`src/rtl/rf_wb_arbiter.sv`:
```
// Round-robin arbiter sharing the integer register-file write port among NREQ write-back units.
// Define RF_WB_SCOREBOARD_EN to add the busy-register scoreboard (alloc_valid/alloc_addr/busy).
module rf_wb_arbiter #(
    parameter int NREQ = 3,
    parameter int XLEN = 64,
    parameter int AW   = 5
) (
    input  logic                 clock,
    input  logic                 reset,
    input  logic [NREQ-1:0]      req_valid,
    output logic [NREQ-1:0]      req_ready,
    input  logic [NREQ*AW-1:0]   req_addr,
    input  logic [NREQ*XLEN-1:0] req_data,
    output logic                 rf_write_enable,
    output logic [AW-1:0]        rf_write_addr,
    output logic [XLEN-1:0]      rf_write_data,
    output logic [2:0]           grant_id
`ifdef RF_WB_SCOREBOARD_EN
    ,
    input  logic                 alloc_valid,
    input  logic [AW-1:0]        alloc_addr,
    output logic [31:0]          busy
`endif
);

    // Returns {found, index} of the first valid requester at or after ptr, wrapping modulo NREQ.
    function automatic logic [3:0] rr_pick(input logic [2:0] ptr, input logic [7:0] vld);
        logic       found;
        logic [2:0] win;
        logic [3:0] sum;
        found = 1'b0;
        win   = 3'd0;
        sum   = 4'd0;
        for (int k = 0; k < NREQ; k++) begin
            sum = {1'b0, ptr} + 4'(k);
            sum = (sum >= 4'(NREQ)) ? (sum - 4'(NREQ)) : sum;
            if (!found && vld[sum[2:0]]) begin
                found = 1'b1;
                win   = sum[2:0];
            end else begin
                found = found;
            end
        end
        return {found, win};
    endfunction

    logic [2:0]      rr_ptr_q;
    logic [2:0]      rr_ptr_d;
    logic            found_s;
    logic [2:0]      win_s;
    logic [AW-1:0]   win_addr_s;
    logic [XLEN-1:0] win_data_s;
    logic            we_q;
    logic            we_d;
    logic [AW-1:0]   addr_q;
    logic [AW-1:0]   addr_d;
    logic [XLEN-1:0] data_q;
    logic [XLEN-1:0] data_d;
    logic [2:0]      gid_q;
    logic [2:0]      gid_d;

    assign {found_s, win_s} = rr_pick(rr_ptr_q, 8'(req_valid));

    // Grant decode, winner operand mux and next-state for pointer and output stage.
    always_comb begin
        req_ready  = '0;
        win_addr_s = '0;
        win_data_s = '0;
        for (int i = 0; i < NREQ; i++) begin
            req_ready[i] = reset & found_s & (win_s == 3'(i));
            win_addr_s   = (win_s == 3'(i)) ? req_addr[i*AW +: AW]     : win_addr_s;
            win_data_s   = (win_s == 3'(i)) ? req_data[i*XLEN +: XLEN] : win_data_s;
        end
        rr_ptr_d = rr_ptr_q;
        we_d     = 1'b0;
        addr_d   = addr_q;
        data_d   = data_q;
        gid_d    = gid_q;
        if (found_s) begin
            rr_ptr_d = (win_s == 3'(NREQ - 1)) ? 3'd0 : (win_s + 3'd1);
            // A write to x0 is consumed but never reaches the register file.
            if (win_addr_s != '0) begin
                we_d   = 1'b1;
                addr_d = win_addr_s;
                data_d = win_data_s;
                gid_d  = win_s;
            end else begin
                we_d   = 1'b0;
            end
        end else begin
            rr_ptr_d = rr_ptr_q;
        end
    end

    // Round-robin pointer and registered write-port stage.
    always_ff @(posedge clock or negedge reset) begin
        if (!reset) begin
            rr_ptr_q <= 3'd0;
            we_q     <= 1'b0;
            addr_q   <= '0;
            data_q   <= '0;
            gid_q    <= 3'd0;
        end else begin
            rr_ptr_q <= rr_ptr_d;
            we_q     <= we_d;
            addr_q   <= addr_d;
            data_q   <= data_d;
            gid_q    <= gid_d;
        end
    end

    assign rf_write_enable = we_q;
    assign rf_write_addr   = addr_q;
    assign rf_write_data   = data_q;
    assign grant_id        = gid_q;

`ifdef RF_WB_SCOREBOARD_EN
    logic [31:0] busy_q;
    logic [31:0] busy_d;

    // Busy next-state: retiring write clears, new allocation sets and wins on the same register.
    always_comb begin
        busy_d = busy_q;
        if (we_q) begin
            busy_d[addr_q] = 1'b0;
        end else begin
            busy_d = busy_q;
        end
        if (alloc_valid && (alloc_addr != '0)) begin
            busy_d[alloc_addr] = 1'b1;
        end else begin
            busy_d = busy_d;
        end
        busy_d[0] = 1'b0;
    end

    // Busy-register scoreboard state.
    always_ff @(posedge clock or negedge reset) begin
        if (!reset) begin
            busy_q <= 32'd0;
        end else begin
            busy_q <= busy_d;
        end
    end

    assign busy = busy_q;
`endif

endmodule
```
`config.mk`:
```
export PLATFORM = ihp-sg13g2
export DESIGN_NAME = rf_wb_arbiter
export DESIGN_NICKNAME = d
export VERILOG_FILES = /design/src/rtl/rf_wb_arbiter.sv
export SDC_FILE = /design/constraint.sdc
export NUM_CORES = 1
export LEC_CHECK = 0
export BUFFER_PORTS_ARGS = -buffer_cell sg13g2_buf_2
export CORE_MARGIN = 20
export CORE_UTILIZATION = 35
export CTS_CLUSTER_DIAMETER = 150
export DETAILED_ROUTE_END_ITERATION = 7
export GPL_TIMING_DRIVEN = 0
export HOLD_SLACK_MARGIN = 0.03
export RECOVER_POWER = 25
export SLEW_MARGIN = 25
export SYNTH_ARGS = -nofsm -noshare
export SYNTH_HDL_FRONTEND = slang
export SYNTH_SLANG_ARGS = --single-unit
```
`constraint.sdc`:
```
create_clock -name clock -period 1.5 [get_ports clock]
set_clock_uncertainty 0.1 [all_clocks]
set_input_delay 0.225 -clock clock [delete_from_list [all_inputs] [get_ports clock]]
set_output_delay 0.225 -clock clock [all_outputs]
set_load 0.005 [all_outputs]
```
==> metrics.md, run 1 <==
| Metric | Value |
|---|---|
| Final hold vios | 0 |
| Worst VDD drop | 9780 uV |
| DIE WIDTH | 225 um |
| Fillers | approximately 1800 |
| Post-synthesis compound-gate area fraction | between 15 and 20% |
| Slew Viols, Final | 0 |
| DIE AREA | between 0.05 and 0.06 mm2 |
| DP Cell Count | around 1300 |
| Post-synth top area share | 30.3% |
| Critical path arrival | around 1.9 ns |
| #FFs+latches synth | 74 |
| Share of layout cells above drive strength 1 | 43.1% |
| # Taps | 0 |
| Via count | ~10000 |
| Initial Util | between 30% and 40% |
| Final hold slack | 0.169 ns |
| Worst-path clk slew | 0.03 ns |
| Initial DRC Count | roughly 860 |
| Ys flop type | dfrbpq_1 |
| Max incr delay on CP | around 0.2 ns |
| Slack of the critical path | -0.322 ns |
| Leakage power | a little over 1000 nW |
| Vias in the first global route | slightly below 10000 |
| Cell Pwr Density | ~500 mW/mm2 |
| Worst-path cell chain | buf_1 -> nand2b_2 -> a21oi_2 -> buf_8 -> o21ai_1 -> buf_1 -> buf_1 -> buf_1 -> buf_1 -> buf_1 -> buf_1 -> buf_1 -> buf_1 -> buf_1 -> buf_1 -> buf_1 -> nand4_1 |
| Vias per inst | slightly above 7 |
| Tcrit/Tclk final | 121% |
| Largest family of logic cells by synthesized area | simple AND/OR/NAND/NOR gates |
| Non-filler cells, final | 1428 |
| Cells after Synth | about 900 |
| Crit Path Class | register to register |
| TritonCTS Buffers | 17 |
| Run status | finished with violations |
| Failing checks | max-fanout violations, negative setup slack |
| Core area | 0.0334 mm2 |
| Synth-to-layout area growth | 70.1% |
| Antenna cells | 0 |
| Total wire length | 52700 um |
| # setup viols final | between 70 and 80 |
| Crit Path Max Fanout | 7 |
| First-pass iteration count of the detailed router | 4 |
| Synth area leader | dfrbpq_1 |
| Residual DRC | 0 |
| Slew Limit Headroom | about nine tenths |
| Routed length per placed instance | approximately 37 um |
| Max H-tree Level | 4 |
| Post-layout net count | between 1500 and 2000 |
| CP Capture Type | register |
| Num rows | between 40 and 50 |
| Max-fanout violation count | 1 |
| Gr usage total | a little over an eighth |
| Mux contribution to synthesized area | 0% |
| Clock Tree Root | buf_8 |
| Die height | between 200 and 250 um |
| Commonest cells in the netlist | o21ai_1 (139), nand3_1 (132), nor4_1 (108), buf_1 (76), dfrbpq_1 (74) |
| First-pass GRT wire length | between 70000 and 80000 um |
| Yosys warning count | 1 |
| Largest net degree at the start of global routing | 17 |
| Xor and xnor area share after synthesis | 0% |
| Final instance area | between 0.02 and 0.025 mm2 |
| Cell Area, Synth | 0.0120 mm2 |
| Worst skew pair latency | about 0.3 ns |
| Leading cell type by number of instances after synthesis | o21ai_1 |
| Global placement routability congestion | 0.591 |
| Initial antenna violation count | 0 |
| Syn nets | 1132 |
| Max_cap viols | 0 |
| Req. time, crit path | 1.56 ns |
| Final global-route overflow total | 0 |
| Final Critical Period | about 1.8 ns |
| Max Clk Rate | approximately 0.55 GHz |
| Boundary Pins | 288 |
| Clk buf depth | 2 |
| Top cells by area, synth | dfrbpq_1 (30%), o21ai_1 (11%), nand3_1 (10%) |
| Placed Area | 0.0155 mm2 |
| DP HPWL | a little under 40000 um |
| Sequential-to-total area share from yosys stat | 30.3% |
| Startpoint types | register |
| Clock Sinks | 74 |
| HP Class | input pin to register |
| Synth cell types | 29 |
| Simple-gate portion of the synthesized area | 42.6% |
| Slowest CP cell | dfrbpq_2 |
| Tightest Pin Transition | around 0.28 ns |
| Port Buffers | between 200 and 300 |
| ANT nets after route | 0 |
| Most common cell on crit path | buf_1 |
| TritonCTS clock tree | built |
| Unrepaired setup endpoints after global routing | true |
| Post-synthesis area per instance | 13.0 um2 |
[power breakdown]
part,switching [mW],internal [mW]
Clock,0.758,1.61
Sequential,0.289,3.27
Combinational,1.90,2.14
Total,2.95,7.02
[cells in the final DEF (no fill, tap or decap), types with 36 or more instances in the layout]
master / instances
o21ai_1: 139
nor2_1: 69
buf_2: 320
nor4_2: 105
a21oi_2: 36
a21oi_1: 38
buf_8: 57
dfrbpq_1: 72
nand3_1: 132
buf_1: 168
buf_16: 58
nor3_1: 63
nand4_1: 72
[metal layers]
layer,global-route usage (%),vias to the layer above,routed length (um)
Metal3,20.5,574,22900
Metal4,0.802,12,3590
Metal2,33.0,4921,26200
Metal1,-,4619,-
Metal5,0,-,47
[kinds of logic (layout without fill, tap and decap cells)]
family                 Yosys count  count (layout)
AO/OA/AOI/OAI                  219             219
buffers and inverters          125             633
flip-flops                      74              74
other                            1               1
AND/OR/NAND/NOR                501             501
[critical path, delay by kind of cell, from the launching register on]
| kind | cells | cell delay [ns] |
|---|---|---|
| buffers and inverters | 13 | 0.94 |
| AND/OR/NAND/NOR | 2 | 0.17 |
| flip-flops | 1 | 0.20 |
| AO/OA/AOI/OAI | 2 | 0.27 |
[per-stage QoR]
stage	setup TNS, ns	util (%)	setup WS [ns]	total power [mW]
after global placement	-35.06	43.8	-0.493	5.98
after CTS	-13.43	58.4	-0.244	9.60
after floorplan	-0.0600	-	-0.00843	4.86
after global routing	-25.07	60.8	-0.414	10.3
final	-17.97	60.8	-0.322	9.97
after detailed placement	-54.76	46.3	-1.00	6.16
[area by class of cell]
| cell class | instances | area [um2] | share of cell area [%] |
|---|---|---|---|
| plain buffers | 114 | 1810 | 8.87 |
| clock buffers | 17 | 749 | 3.68 |
| clock inverters | 6 | 32.7 | 0.161 |
| inverters | 1 | 5.44 | 0.0268 |
| multi-input cells | 720 | 8240 | 40.5 |
| flip-flops and latches | 74 | 3630 | 17.8 |
| tie cells | 1 | 7.26 | 0.0357 |
| repair buffers | 495 | 5880 | 28.9 |
[sequential cells by signal (all words and copies together) (netlist names)]
register	count
rf_write_data	64
rf_write_enable	1
rf_write_addr	5
rr_ptr_q	2
grant_id	2
[what timing repair did]
item | CTS | global route
pin swaps | 90 | 44
cloned | 0 | 0
setup buffers | 75 | 19
setup endpoints to repair | 77 | 75
hold buffers | 0 | 0
resized for setup | 330 | 72
[worst paths after layout]
kind / from / to / slack [ns] / cells past startpoint
hold / removal: req_data[164] / rf_write_data[36] / 0.17 / 5
max in group asynchronous: reset / rf_write_addr[0] / 0.32 / 5
hold reg to reg: rf_write_addr[3] / rf_write_addr[3] / 0.21 / 2
min in group asynchronous: reset / rf_write_data[9] / 0.33 / 2
setup / recovery: rr_ptr_q[0] / grant_id[1] / -0.32 / 17
setup reg to reg: rr_ptr_q[0] / grant_id[1] / -0.32 / 17
No activity file was read; power rests on OpenSTA's default activity.
==> run 2: changes to the inputs <==
- ABC_AREA: not set -> 1
- CORE_MARGIN: 20 -> not set
- PLACE_DENSITY: not set -> 0.66
- TNS_END_PERCENT: not set -> 1
==> run 2 against run 1 <==
Highest routed layer is now Metal4; synthesized cell count down 34%; cell count decreased by 28%; first-iteration DRC count is 67% lower; critical path depth increased by 4; utilization down 4.5 points; hold slack worse by 0.084 ns; critical path type unchanged; sequential share of layout area rose by 8.7 points; final area fell by 33%; clock-buffer cell count grew 9; register-to-register slack got worse by 0.23 ns; the run still ends with max-fanout violations, negative setup slack unresolved; fmax decreased by 11%.
==> metrics.md, run 2 <==
| Metric | Value |
|---|---|
| Tcrit/Tclk final | 137% (+15 points) |
| # setup viols final | 75 (unchanged) |
| DP Cell Count | 953 (-28%) |
| TritonCTS clock tree | built |
| HP Class | input pin to register |
| Slew Limit Headroom | 88.3% (-0.64 points) |
| R2r setup slk | -0.55 ns (-0.23 ns) |
| Most common cell on crit path | nor2_2 |
| Max-fanout violation count | 1 (unchanged) |
| Core area | 0.0243 mm2 (-27%) |
| Slew Viols, Final | 0 (unchanged) |
| Tightest Pin Transition | 0.294 ns (+0.0161 ns) |
| Initial DRC Count | 285 (-67%) |
| ANT nets after route | 0 (unchanged) |
| Final global-route overflow total | 0 (unchanged) |
| Total wire length | 29100 um (-45%) |
| Yosys warning count | 1 (unchanged) |
| Initial antenna violation count | 0 (unchanged) |
| Vias in the first global route | 5657 (-42%) |
| Synth area leader | dfrbpq_1 |
| Slack of the critical path | -0.550 ns (-0.228 ns) |
| Residual DRC | 0 (unchanged) |
| CTS Hold Buffers Added | 0 (unchanged) |
| Req. time, crit path | 1.58 ns (+0.02 ns) |
| Cells after Synth | 608 (-34%) |
| Crit Path Max Fanout | 8 (+1) |
| Failing checks | max-fanout violations, negative setup slack |
| Startpoint types | register |
| DIE AREA | 0.0368 mm2 (-27%) |
| Initial Util | 35.5% (-0.26 points) |
| Final Critical Period | 2.05 ns (+0.228 ns) |
| Antenna cells | 0 (unchanged) |
| Global placement routability congestion | 0.603 (+2.0%) |
| Worst skew pair latency | 0.30 ns (about the same) |
| Max_cap viols | 0 (unchanged) |
| Unrepaired setup endpoints after global routing | true |
| Vias per inst | 5.31 (-25%) |
| Synth-to-layout area growth | 58.8% |
| DP HPWL | 23600 um (-40%) |
| Die height | 192 um (-15%) |
| Critical path arrival | 2.13 ns (+0.25 ns) |
| First-pass GRT wire length | 41900 um (-45%) |
| Run status | finished with violations |
| Gr usage total | 10.4% (-2.9 points) |
| Share of layout cells above drive strength 1 | 49.8% (+6.7 points) |
| WL Metal3 | 13500 um (-41%) |
| DIE WIDTH | 192 um (-15%) |
| Post-layout net count | 1224 (-25%) |
| Post-place setup slack | -1.54 ns (-0.539 ns) |
| Top Layer Used | Metal4 |
| Leading cell type by number of instances after synthesis | nand2_1 |
| WL Metal2 | 15400 um (-41%) |
| Via count | 5444 (-46%) |
| Max reg flops | 64 (unchanged) |
| Clock Sinks | 74 (unchanged) |
| Final hold slack | 0.0845 ns (-0.0843 ns) |
| Port Buffers | 286 (+0.70%) |
| Non-filler cells, final | 1025 (-28%) |
| Routed length per placed instance | 28.4 um (-23%) |
| Max H-tree Level | 4 (unchanged) |
| Final hold vios | 0 (unchanged) |
| Post-synth top area share | 42.1% (+12 points) |
| Commonest cells in the netlist | nand2_1 (86), nand3_1 (81), nand2_2 (77), dfrbpq_1 (74), inv_1 (71) |
| Num rows | 41 (-15%) |
| Placed Area | 0.0116 mm2 (-25%) |
| Ys flop type | dfrbpq_1 |
| #FFs+latches synth | 74 (unchanged) |
| Largest net degree at the start of global routing | 17 (unchanged) |
| Final instance area | 0.0137 mm2 (-33%) |
| Sequential-to-total area share from yosys stat | 42.1% (+12 points) |
| Max Clk Rate | 0.488 GHz (-11%) |
| Most frequent cells in the layout | buf_2 (320), nand2_2 (103), nand3_1 (81), buf_1 (77), inv_1 (76) |
| TritonCTS Buffers | 17 (unchanged) |
| Max incr delay on CP | 0.21 ns (about the same) |
| Slowest CP cell | dfrbpq_2 |
| First-pass iteration count of the detailed router | 4 (unchanged) |
| Wire length on Metal4 | 221 um (-94%) |
| Clock Tree Root | buf_8 |
| Top cells by area, synth | dfrbpq_1 (42%), nand2_2 (9.7%), nand3_1 (8.5%) |
| Post-synthesis area per instance | 14.2 um2 (+8.9%) |
| # Taps | 0 (unchanged) |
| Commonest non-fill, non-tap cell in the layout | buf_2 |
| CP Capture Type | register |
| Cell Area, Synth | 0.00861 mm2 (-28%) |
| Worst-path clk slew | 0.03 ns (about the same) |
| Syn nets | 820 (-28%) |
| Crit Path Class | register to register |
| Worst-path cell chain | buf_1 -> nand3_1 -> nand2_1 -> nor2_2 -> nand3_1 -> nand2_1 -> nor2_2 -> buf_2 -> buf_2 -> nor2b_1 -> nor2_2 -> nand2_2 -> nor2_2 -> nand3_1 -> buf_8 -> nand2_2 -> buf_16 -> buf_16 -> buf_16 -> nand2_2 -> nand2_1 |
| Synth cell types | 22 (-24%) |
| Clk buf depth | 2 (unchanged) |
| Boundary Pins | 288 (unchanged) |
==> run 2: changes by cell type after synthesis, sizes merged, moves of 73 or more <==
cell,previous run,this run
buf,124,49
nand2,6,163
nor4,130,0
o21ai,139,66
a21oi,74,0
==> run 2: worst paths after layout <==
| kind | start | to | cells after the start |
|---|---|---|---|
| min in group asynchronous | reset | rf_write_data[25] | 3 |
| worst max register to register | rr_ptr_q[1] | rf_write_data[40] | 21 |
| worst min-delay path | req_data[60] | rf_write_data[60] | 5 |
| max in group asynchronous | reset | rf_write_data[59] | 5 |
| worst min register to register | rf_write_data[37] | rf_write_data[37] | 2 |
| worst max-delay path | rr_ptr_q[1] | rf_write_data[40] | 21 |
==> run 2: cell families after synthesis <==
kind of cell / after synthesis / share of synthesized area [%]
AOI/OAI and AO/OA: 130 / 15.0
and+or+nand+nor: 280 / 29.4
xor gates and xnor gates: 1 / 0.169
DFF: 74 / 42.1
other: 1 / 0.0843
buffers and inverters: 122 / 13.2
==> run 2: worst max-delay path, delay by kind of cell, from the launching register on <==
family | cells | cell delay (ns)
flip-flops | 1 | 0.21
buffers and inverters | 7 | 0.65
AND/OR/NAND/NOR | 14 | 0.98
==> run 2: final cells by class <==
type	instances	area, um2
flip-flops and latches	74	3630
clock inverters	6	32.7
multi-input cells	411	3970
plain buffers	48	795
clock buffers	26	815
tie cells	1	7.26
inverters	73	410
fillers	1396	10600
repair buffers	386	4020
==> run 2: through the flow <==
step | utilization (%) | TNS [ns]
after global placement | 46.2 | -36.77
final | 56.4 | -38.64
after detailed placement | 48.0 | -103.55
after CTS | 55.5 | -34.75
after floorplan | - | -12.19
after global routing | 56.4 | -50.06
==> run 2: repair_timing <==
action / CTS / global route
endpoints found under the setup margin: 76 / 76
hold endpoints to repair: 0 / 0
resized for setup: 113 / 41
pin swaps: 18 / 18
setup buffers: 35 / 6
==> run 2: metal layers <==
| layer | track usage (%) | vias up |
|---|---|---|
| Metal4 | 0 | 0 |
| Metal2 | 24.8 | 2466 |
| Metal3 | 17.3 | 74 |
| Metal5 | 0 | - |
| Metal1 | - | 2904 |
Power of run 2 is not shown: default switching activity piles up to over one toggle a cycle in this logic, so the estimate is an artifact.
==> run 3: changes to the inputs <==
- GPL_ROUTABILITY_DRIVEN: not set -> 0
- PLACE_DENSITY: 0.66 -> not set
- clock period: 1.5 -> 2 ns (I/O delays scaled with it)
==> run 3 against run 2 <==
The flow still finishes with violations (max-fanout violations, negative setup slack); register-to-register slack improved by 0.52 ns; cell count decreased by 2.4%; non-clock buffer count decreased by 16; fmax increased by 1.1%; critical path depth increased by 1; flip-flop and latch count unchanged; hold slack improved by 0.087 ns; largest cell class unchanged; utilization decreased by 1.3 points; routed wire length decreased by 2.5%; highest routed layer unchanged.
==> metrics.md, run 3 (synthesized netlist as in run 2, its figures left out) <==
| Metric | Value |
|---|---|
| Commonest non-fill, non-tap cell in the layout | buf_2 |
| Worst R2R End | rf_write_data[9] |
| DIE WIDTH | 192 um (unchanged) |
| Max-fanout violation count | 1 (unchanged) |
| Gr usage total | 10.1% (-0.25 points) |
| Vias per inst | 5.35 (+0.65%) |
| HP Class | input pin to register |
| R2R Path Start | rr_ptr_q[0] |
| Max reg flops | 64 (unchanged) |
| Crit Path Max Fanout | 8 (unchanged) |
| Vias in the first global route | 5692 (+0.62%) |
| Wire length on Metal4 | 451 um (+100%) |
| Req. time, crit path | 2.07 ns (+0.49 ns) |
| Final hold vios | 0 (unchanged) |
| Clk buf depth | 2 (unchanged) |
| Slew Limit Headroom | 89.4% (+1.1 points) |
| Slack of the critical path | -0.0271 ns (+0.523 ns) |
| Largest net degree at the start of global routing | 17 (unchanged) |
| Run status | finished with violations |
| Most frequent cells in the layout | buf_2 (316), nand2_2 (104), nand3_1 (81), inv_1 (76), dfrbpq_1 (72) |
| Routed length per placed instance | 28.4 um (about the same) |
| Antenna cells | 0 (unchanged) |
| Synth-to-layout area growth | 55.2% |
| Max Clk Rate | 0.493 GHz (+1.1%) |
| Tightest Pin Transition | 0.266 ns (-0.0282 ns) |
| Total wire length | 28400 um (-2.5%) |
| R2r setup slk | -0.03 ns (+0.52 ns) |
| Boundary Pins | 288 (unchanged) |
| # Taps | 0 (unchanged) |
| Max H-tree Level | 4 (unchanged) |
| Tcrit/Tclk final | 101% (-35 points) |
| ANT nets after route | 0 (unchanged) |
| Initial antenna violation count | 0 (unchanged) |
| Final Core Density | 55.1% (-1.3 points) |
| Crit Path Class | register to register |
| Critical path arrival | 2.10 ns (-0.03 ns) |
| Startpoint types | register |
| Post-place setup slack | -1.19 ns (+0.356 ns) |
| TritonCTS Buffers | 17 (unchanged) |
| DIE AREA | 0.0368 mm2 (unchanged) |
| Clock Sinks | 74 (unchanged) |
| TritonCTS clock tree | built |
| CP Capture Type | register |
| Die height | 192 um (unchanged) |
| Clock Tree Root | buf_8 |
| Core area | 0.0243 mm2 (unchanged) |
| CTS Hold Buffers Added | 0 (unchanged) |
| Top Layer Used | Metal4 |
| Initial Util | 35.5% (unchanged) |
| Failing checks | max-fanout violations, negative setup slack |
| Residual DRC | 0 (unchanged) |
| Num rows | 41 (unchanged) |
| Unrepaired setup endpoints after global routing | true |
| Slew Viols, Final | 0 (unchanged) |
| Worst skew pair latency | 0.29 ns (about the same) |
| Max_cap viols | 0 (unchanged) |
| Crit path launch | rr_ptr_q[0] |
| Port Buffers | 286 (unchanged) |
| DP HPWL | 23700 um (+0.59%) |
| Final global-route overflow total | 0 (unchanged) |
| Initial DRC Count | 265 (-7.0%) |
| Via count | 5346 (-1.8%) |
| First-pass GRT wire length | 41200 um (-1.7%) |
| Share of layout cells above drive strength 1 | 49.7% (-0.056 points) |
| Final Critical Period | 2.03 ns (-0.0226 ns) |
| Post-layout net count | 1208 (-1.3%) |
| Crit path capture | rf_write_data[9] |
| # setup viols final | 60 (-20%) |
| WL Metal3 | 13400 um (-0.70%) |
| Reg2Reg Depth | 22 (+4.8%) |
| Worst-path clk slew | 0.03 ns (about the same) |
| WL Metal2 | 14500 um (-5.6%) |
| First-pass iteration count of the detailed router | 4 (unchanged) |
-- run 3: how the worst min path moves through the flow --
stage / startpoint / endpoint / cells after the start
after floorplan: rf_write_data[26] / rf_write_data[26] / 2
after global placement: rf_write_data[29] / rf_write_data[29] / 2
after detailed placement: rf_write_addr[0] / rf_write_addr[0] / 2
after CTS: req_data[14] / rf_write_data[14] / 5
after global routing: req_data[34] / rf_write_data[34] / 5
final: req_data[28] / rf_write_data[28] / 5
-- run 3: repair_timing --
item                                    4_1_cts  5_1_grt
setup buffers                                24        2
resized for setup                            91       43
pin swaps                                    14       20
hold endpoints to repair                      0        0
endpoints found under the setup margin       75       74
-- run 3: layout make-up --
type                    instances  area, um2
inverters                      73        406
fillers                      1414      10900
clock inverters                 6       32.7
repair buffers                370       3810
tie cells                       1       7.26
clock buffers                  17        749
plain buffers                  48        764
multi-input cells             411       3960
flip-flops and latches         74       3630
-- run 3: worst max-delay path: stages (launching register included) --
cell,delay (ns)
dfrbpq_2,0.21
buf_2,0.09
nor2_2,0.09
nor2_2,0.08
nand2_2,0.04
nand2_2,0.05
nand3_1,0.05
nand2_1,0.07
nor2_2,0.09
buf_8,0.10
buf_8,0.08
nor2b_1,0.03
nor2_1,0.07
nand2_2,0.08
nor2_2,0.06
nand3_1,0.11
buf_8,0.11
nand2_2,0.06
buf_16,0.11
buf_16,0.08
buf_16,0.07
nand2_2,0.05
nand2_2,0.03
-- run 3: layer usage --
layer / up-vias / GRT usage [%]
Metal5: - / 0
Metal4: 0 / 0.194
Metal3: 66 / 17.0
Metal2: 2423 / 23.9
Metal1: 2857 / -
-- run 3: through the flow --
step | instances | TNS (ns) | hold WS [ns] | cell area [um2]
after floorplan | 608 | 0 | 0.173 | 8610
after global placement | 894 | -4.61 | 0.173 | 11200
after detailed placement | 954 | -75.26 | 0.179 | 11600
after CTS | 999 | -0.619 | 0.159 | 13200
after global routing | 1000 | -11.51 | 0.160 | 13400
final | 1000 | -0.962 | 0.171 | 13400
Power of run 3 is left out for the same reason.
